$ cat config.mk
export PLATFORM = ihp-sg13g2
export DESIGN_NAME = imm_instr_encoder_flat
export DESIGN_NICKNAME = d
export VERILOG_FILES = /design/src/rtl/imm_instr_encoder_if.sv /design/src/rtl/imm_instr_encoder.sv /design/src/flat_wrapper.sv
export SDC_FILE = /design/constraint.sdc
export NUM_CORES = 1
export LEC_CHECK = 0
export ABC_CLOCK_PERIOD_IN_PS = 1740
export BUFFER_PORTS_ARGS = -buffer_cell sg13g2_buf_4
export CORE_UTILIZATION = 59
export CTS_CLUSTER_DIAMETER = 100
export DETAILED_ROUTE_END_ITERATION = 7
export GPL_TIMING_DRIVEN = 0
export PLACE_DENSITY = 0.87
export SLEW_MARGIN = 10
export SYNTH_ARGS = -nofsm -noshare
export SYNTH_HDL_FRONTEND = slang
export SYNTH_SLANG_ARGS = --single-unit
$ cat constraint.sdc
create_clock -name clock -period 1.74 [get_ports clock]
set_clock_uncertainty 0.1 [all_clocks]
set_input_delay 0.261 -clock clock [delete_from_list [all_inputs] [get_ports clock]]
set_output_delay 0.261 -clock clock [all_outputs]
set_load 0.02 [all_outputs]
$ cat src/rtl/imm_instr_encoder_if.sv
// ============================================================================
//  Module      : imm_instr_encoder_if
//  Description : Request port and instruction-word stream of imm_instr_encoder.
//  Revision    : 1.0 - initial release
// ============================================================================
`default_nettype none

interface imm_instr_encoder_if;
  logic        req_valid;
  logic        req_ready;
  logic [3:0]  req_op;
  logic [4:0]  req_rd;
  logic [4:0]  req_rn;
  logic [63:0] req_imm;
  logic        ir_valid;
  logic        ir_ready;
  logic [31:0] ir_word;
  logic        ir_last;
  logic        err;

  modport master (
    output req_valid, req_op, req_rd, req_rn, req_imm, ir_ready,
    input  req_ready, ir_valid, ir_word, ir_last, err
  );

  modport slave (
    input  req_valid, req_op, req_rd, req_rn, req_imm, ir_ready,
    output req_ready, ir_valid, ir_word, ir_last, err
  );
endinterface

`default_nettype wire

$ cat src/rtl/imm_instr_encoder.sv
// ============================================================================
//  Module      : imm_instr_encoder
//  Description : Encodes immediate-format requests (logic, arith, shift,
//                MOVZ/MOVK, multi-word LOADK) into 32-bit instruction words.
//                Define LOADK_SKIP_ZERO_EN to drop MOVKs of zero halfwords.
//  Revision    : 1.0 - initial release
// ============================================================================
`default_nettype none

module imm_instr_encoder #(
  parameter logic       SF_BIT    = 1'b1,
  parameter logic [1:0] SHIFT_OPC = 2'b10
) (
  input  wire logic          clock,
  input  wire logic          reset_n,
  imm_instr_encoder_if.slave bus
);

  typedef enum logic {
    S_IDLE = 1'b0,
    S_BUSY = 1'b1
  } state_t;

  state_t      state_q;
  logic        rdy_q;
  logic        ir_valid_q;
  logic [31:0] ir_word_q;
  logic        ir_last_q;
  logic        err_q;
  logic [63:0] imm_q;
  logic [4:0]  rd_q;
  logic [1:0]  hw_q;

  logic [31:0] word_d;
  logic        last_d;
  logic        err_d;
  logic        legal_d;
  logic [2:0]  acc_nxt;
  logic [2:0]  busy_nxt;
  logic [2:0]  after_nxt;

  function automatic logic [31:0] mov_word(input logic movz, input logic [1:0] hw,
                                           input logic [15:0] half, input logic [4:0] rd);
    mov_word = {SF_BIT, (movz ? 2'b10 : 2'b11), 6'b100101, hw, half, rd};
  endfunction

  // next_hw returns {found, index} of the next LOADK halfword after cur
`ifdef LOADK_SKIP_ZERO_EN
  function automatic logic [2:0] next_hw(input logic [63:0] imm, input logic [1:0] cur);
    next_hw = 3'b000;
    for (int k = 3; k >= 1; k--) begin
      if ((2'(k) > cur) && (imm[k*16 +: 16] != 16'h0)) next_hw = {1'b1, 2'(k)};
    end
  endfunction

  assign acc_nxt   = next_hw(bus.req_imm, 2'd0);
  assign busy_nxt  = next_hw(imm_q, hw_q);
  assign after_nxt = next_hw(imm_q, busy_nxt[1:0]);
`else
  function automatic logic [2:0] next_hw(input logic [1:0] cur);
    next_hw = (cur == 2'd3) ? 3'b000 : {1'b1, cur + 2'd1};
  endfunction

  assign acc_nxt   = next_hw(2'd0);
  assign busy_nxt  = next_hw(hw_q);
  assign after_nxt = next_hw(busy_nxt[1:0]);
`endif

  always_comb begin
    word_d  = 32'h0;
    last_d  = 1'b1;
    err_d   = 1'b0;
    legal_d = 1'b1;
    case (bus.req_op)
      4'd0, 4'd1, 4'd2, 4'd3: begin
        word_d = {SF_BIT, bus.req_op[1:0], 7'b1001000, bus.req_imm[11:0], bus.req_rn, bus.req_rd};
        err_d  = |bus.req_imm[63:12];
      end
      4'd4, 4'd5, 4'd6, 4'd7: begin
        word_d = {SF_BIT, bus.req_op[1:0], 5'b10001, 2'b00, bus.req_imm[11:0], bus.req_rn, bus.req_rd};
        err_d  = |bus.req_imm[63:12];
      end
      4'd8, 4'd9: begin
        word_d = {SF_BIT, SHIFT_OPC, 7'b1001101, (bus.req_op == 4'd8), 5'b00000,
                  bus.req_imm[5:0], bus.req_rn, bus.req_rd};
        err_d  = |bus.req_imm[63:6];
      end
      4'd10, 4'd11: begin
        word_d = mov_word(bus.req_op == 4'd10, bus.req_imm[17:16], bus.req_imm[15:0], bus.req_rd);
        err_d  = |bus.req_imm[63:18];
      end
      4'd12: begin
        word_d = mov_word(1'b1, 2'd0, bus.req_imm[15:0], bus.req_rd);
        last_d = ~acc_nxt[2];
      end
      default: begin
        legal_d = 1'b0;
        err_d   = 1'b1;
      end
    endcase
  end

  always_ff @(posedge clock or negedge reset_n) begin
    if (!reset_n) begin
      state_q    <= S_IDLE;
      rdy_q      <= 1'b0;
      ir_valid_q <= 1'b0;
      ir_word_q  <= 32'h0;
      ir_last_q  <= 1'b0;
      err_q      <= 1'b0;
      imm_q      <= 64'h0;
      rd_q       <= 5'h0;
      hw_q       <= 2'd0;
    end else begin
      err_q <= 1'b0;
      case (state_q)
        S_IDLE: begin
          rdy_q <= 1'b1;
          if (bus.req_valid && rdy_q) begin
            err_q <= err_d;
            // illegal ops are swallowed: no word, ready stays high
            if (legal_d) begin
              ir_word_q  <= word_d;
              ir_last_q  <= last_d;
              ir_valid_q <= 1'b1;
              rdy_q      <= 1'b0;
              imm_q      <= bus.req_imm;
              rd_q       <= bus.req_rd;
              hw_q       <= 2'd0;
              state_q    <= S_BUSY;
            end
          end
        end
        S_BUSY: begin
          if (ir_valid_q && bus.ir_ready) begin
            if (!ir_last_q) begin
              hw_q      <= busy_nxt[1:0];
              ir_word_q <= mov_word(1'b0, busy_nxt[1:0],
                                    imm_q[{busy_nxt[1:0], 4'b0000} +: 16], rd_q);
              ir_last_q <= ~after_nxt[2];
            end else begin
              ir_valid_q <= 1'b0;
              rdy_q      <= 1'b1;
              state_q    <= S_IDLE;
            end
          end
        end
        default: state_q <= S_IDLE;
      endcase
    end
  end

  assign bus.req_ready = rdy_q;
  assign bus.ir_valid  = ir_valid_q;
  assign bus.ir_word   = ir_word_q;
  assign bus.ir_last   = ir_last_q;
  assign bus.err       = err_q;

endmodule

`default_nettype wire

$ cat src/flat_wrapper.sv
// flat-port wrapper written by rule: the top's interface ports become plain ports
module imm_instr_encoder_flat 
#(
  parameter logic       SF_BIT    = 1'b1,
  parameter logic [1:0] SHIFT_OPC = 2'b10
)
  (clock, reset_n, bus_req_valid, bus_req_op, bus_req_rd, bus_req_rn, bus_req_imm, bus_ir_ready, bus_req_ready, bus_ir_valid, bus_ir_word, bus_ir_last, bus_err);
  imm_instr_encoder_if bus_i ();
  input  wire logic clock;
  input  wire logic reset_n;
  input wire logic [$bits(bus_i.req_valid)-1:0] bus_req_valid;
  input wire logic [$bits(bus_i.req_op)-1:0] bus_req_op;
  input wire logic [$bits(bus_i.req_rd)-1:0] bus_req_rd;
  input wire logic [$bits(bus_i.req_rn)-1:0] bus_req_rn;
  input wire logic [$bits(bus_i.req_imm)-1:0] bus_req_imm;
  input wire logic [$bits(bus_i.ir_ready)-1:0] bus_ir_ready;
  output wire logic [$bits(bus_i.req_ready)-1:0] bus_req_ready;
  output wire logic [$bits(bus_i.ir_valid)-1:0] bus_ir_valid;
  output wire logic [$bits(bus_i.ir_word)-1:0] bus_ir_word;
  output wire logic [$bits(bus_i.ir_last)-1:0] bus_ir_last;
  output wire logic [$bits(bus_i.err)-1:0] bus_err;
  assign bus_i.req_valid = bus_req_valid;
  assign bus_i.req_op = bus_req_op;
  assign bus_i.req_rd = bus_req_rd;
  assign bus_i.req_rn = bus_req_rn;
  assign bus_i.req_imm = bus_req_imm;
  assign bus_i.ir_ready = bus_ir_ready;
  assign bus_req_ready = bus_i.req_ready;
  assign bus_ir_valid = bus_i.ir_valid;
  assign bus_ir_word = bus_i.ir_word;
  assign bus_ir_last = bus_i.ir_last;
  assign bus_err = bus_i.err;
  imm_instr_encoder #(.SF_BIT(SF_BIT), .SHIFT_OPC(SHIFT_OPC)) u_core (.clock(clock), .reset_n(reset_n), .bus(bus_i));
endmodule
==> impl_results.md <==
- Final Setup Violations: 0
- H-tree levels: 4
- Dpl cells: approximately 570
- Commonest non-fill, non-tap cell in the layout: buf_4
- Vias: 4,328
- Power Dens Cells: 792.6 nW/um^2
- Worst-Skew Late Latency: 0.35 ns
- N_taps: 0
- Delay-heaviest family, CP: buffers and inverters
- GP Congestion: around 0.57
- Sequential share of the synthesized area: 55.67%
- MaxCap Viol Count: 0
- Largest net degree at the start of global routing: 17
- Cells after Synth: about 420
- Synth Cell Area: 9241 um^2
- Placed inst area: 11,200 um^2
- Initial antenna violation count: 0
- Nets: 714
- Worst relative slew slack: 85.27%
- Port bufs: 112
- Number of global-route vias before repair: roughly 4.3k
- Diode count: 0
- Total Power Consumption: 9.734 mW
- WP data arrival: around 1.8 ns
- Global-route usage over all layers: 11.16%
- DIE WIDTH: 160.2 um
- CP bufs+invs: 5
- Starting density of the core: 61.21%
- Crit path launch type: flop
- Die ar.: 25,650 um^2
- Worst R2R Setup Slack: 0.11 ns
- Peak VDD IR: 14,870 uV
- CTS root buffer: buf_4
- Core ar.: 15,100 um^2
- Crit. End Element: flop
- Syn Area/Cell: 22.21 um^2
- DRT Wirelength: 22,410 um
- Die height: 160.2 um
- Fill cells: 501
- F_max: roughly 610 MHz
- Pre-antenna DRT Iters: 4
- Clock sinks: 105
- Violated checks: max-fanout violations
- Max clock buf depth: 2
- Status: complete, but fails checks
- CP max-delay cell: buf_1
- Worst EP required: 1.87 ns
- Largest fanout on the critical path: 8
- GRT overflow: 0
- Worst path most repeated cell: buf_4
- Synth Register Bits: between 100 and 150
- WL/cell: 35.17 um
- DRT iter0 DRCs: 364
- Most used DFF post-synth: dfrbpq_1
- Layout cell share with drive strength beyond 1: 25.75%
- Num CTS Buffers: 17
- Row count: 32
- First-pass GRT wire length: 32,010 um
- Critical path class: reg2reg
- Synth-to-layout area growth: 32.91%
- Worst path cell trace: buf_8 > nand3b_1 > a21oi_2 > buf_4 > buf_2 > buf_4 > buf_1 > mux2_1
- Most frequent cells in the layout: 124 x buf_4, 105 x dfrbpq_1, 69 x mux2_1, 48 x buf_1, 39 x dlygate4sd3_1
- Netlist cell types: 30
- Pleak: 299.3 nW
- Final hold slack: 0.01008 ns
- CTS tree: built
- Reg clk slew, reported paths: 0.04 ns
- Period minus WS final: 1.627 ns
- Post-route cell area: between 10,000 and 15,000 um^2
- Antenna-violating nets left: 0
- DRC viols: 0
- Dpl hpwl: 16,910 um
- Worst Max-Slew Pin Slew: ~0.37 ns
- Via/cell ratio: 6.794
- Critical path's largest stage delay: 0.22 ns
- Non-Filler Instances: 637
- Ys Warns: 1
- Max Slew Vio Count: 0
- Fin crit share: 93.52%
- Type of the worst min-delay path: in2reg
- Post-CTS setup buffer count: 0
- # IOs: 118
- Final core utilization: 81.36%
- RSZ-0062 raised after global routing: false
- Pins over their fanout limit: 1
- Final hold vios: 0
worst reg2reg max path: stages (launching register included):
cell      delay, ns
dfrbpq_1       0.18
buf_8          0.08
nand3b_1       0.15
a21oi_2        0.13
buf_4          0.13
buf_2          0.15
buf_4          0.14
buf_1          0.22
mux2_1         0.22
path summary, 6_finish.rpt:
check                                       from                    end  cells after the start
hold reg to reg            u_core.bus.ir_word[0]  u_core.bus.ir_word[0]                      2
min in group asynchronous                reset_n        u_core.imm_q[5]                      3
max in group asynchronous                reset_n       u_core.imm_q[48]                      5
setup / recovery                  u_core.state_q       u_core.imm_q[30]                      8
hold / removal                     bus_req_rd[2]         u_core.rd_q[2]                      2
setup reg to reg                  u_core.state_q       u_core.imm_q[30]                      8
stage by stage:
step / setup TNS, ns / worst slack (ns)
after CTS: 0 / 0.003987
after global placement: 0 / 0.3402
after detailed placement: -3.935 / -0.1066
after floorplan: 0 / 0.4916
final: 0 / 0.1128
after global routing: 0 / 0.01574
routing by layer:
layer | part of all wire [%] | global-route usage (%) | routed length (um) | vias up
Metal5 | 0.15 | 0 | 34 | -
Metal4 | 5.3 | 0.4586 | 1197 | 2
Metal3 | 43 | 17.17 | 9561 | 161
Metal2 | 52 | 28.38 | 11610 | 2106
Metal1 | - | - | - | 2059
kinds of logic (layout without fill, tap and decap cells):
group	count (synthesis)	after routing	share of synthesized area (%)
AOI/OAI and AO/OA	75	75	9.422
xor gates and xnor gates	2	2	0.3142
buffers and inverters	62	282	5.851
DFF	105	105	55.67
muxes	85	85	20.15
other	1	2	0.07854
and+or+nand+nor	86	86	8.522
synthesized netlist by cell type, types with 2 or more instances:
master	n	area share [%]
mux4_1	16	6.6
a221oi_1	19	3.0
buf_8	2	0.51
nor4_1	14	1.6
nor2b_1	7	0.69
a21o_1	19	2.6
or4_1	3	0.47
o21ai_1	9	0.88
mux2_1	69	14
a21oi_1	20	2.0
nor3_1	4	0.39
inv_1	25	1.5
nand4_1	4	0.47
nand2_1	15	1.2
nand2b_1	3	0.29
buf_1	11	0.86
buf_4	11	1.7
nor2_1	12	0.94
a22oi_1	7	0.82
buf_2	13	1.3
dfrbpq_1	105	56
nand3_1	20	2.0
power breakdown:
part	switching (mW)	internal [mW]
registers	0.466	4.85
clock network	0.600	0.708
logic	1.35	1.76
total	2.41	7.32
layout make-up:
class / count / area [um^2] / share of cell area, %
plain buffers: 37 / 404.6 / 3.294
clock buffers: 17 / 391.9 / 3.191
clock inverters: 7 / 38.10 / 0.3102
inverters: 25 / 136.1 / 1.108
multi-input cells: 248 / 3549 / 28.90
flip-flops and latches: 105 / 5144 / 41.88
tie cells: 2 / 14.52 / 0.1182
repair buffers: 196 / 2604 / 21.20
flip-flops by register name, indices dropped and copies added, names as in the netlist:
| register | cells |
|---|---|
| u_core.bus.ir_valid | 1 |
| u_core.bus.req_ready | 1 |
| u_core.bus.ir_word | 29 |
| u_core.bus.ir_last | 1 |
| u_core.imm_q | 64 |
| u_core.state_q | 1 |
| u_core.rd_q | 5 |
| u_core.bus.err | 1 |
| u_core.hw_q | 2 |
what timing repair did:
action | in CTS | in global routing
endpoints found under the setup margin | 38 | 46
gates resized for setup | 6 | 2
endpoints found under the hold margin | 4 | 35
hold buffers | 4 | 35
(Power assumes the default switching activity.)
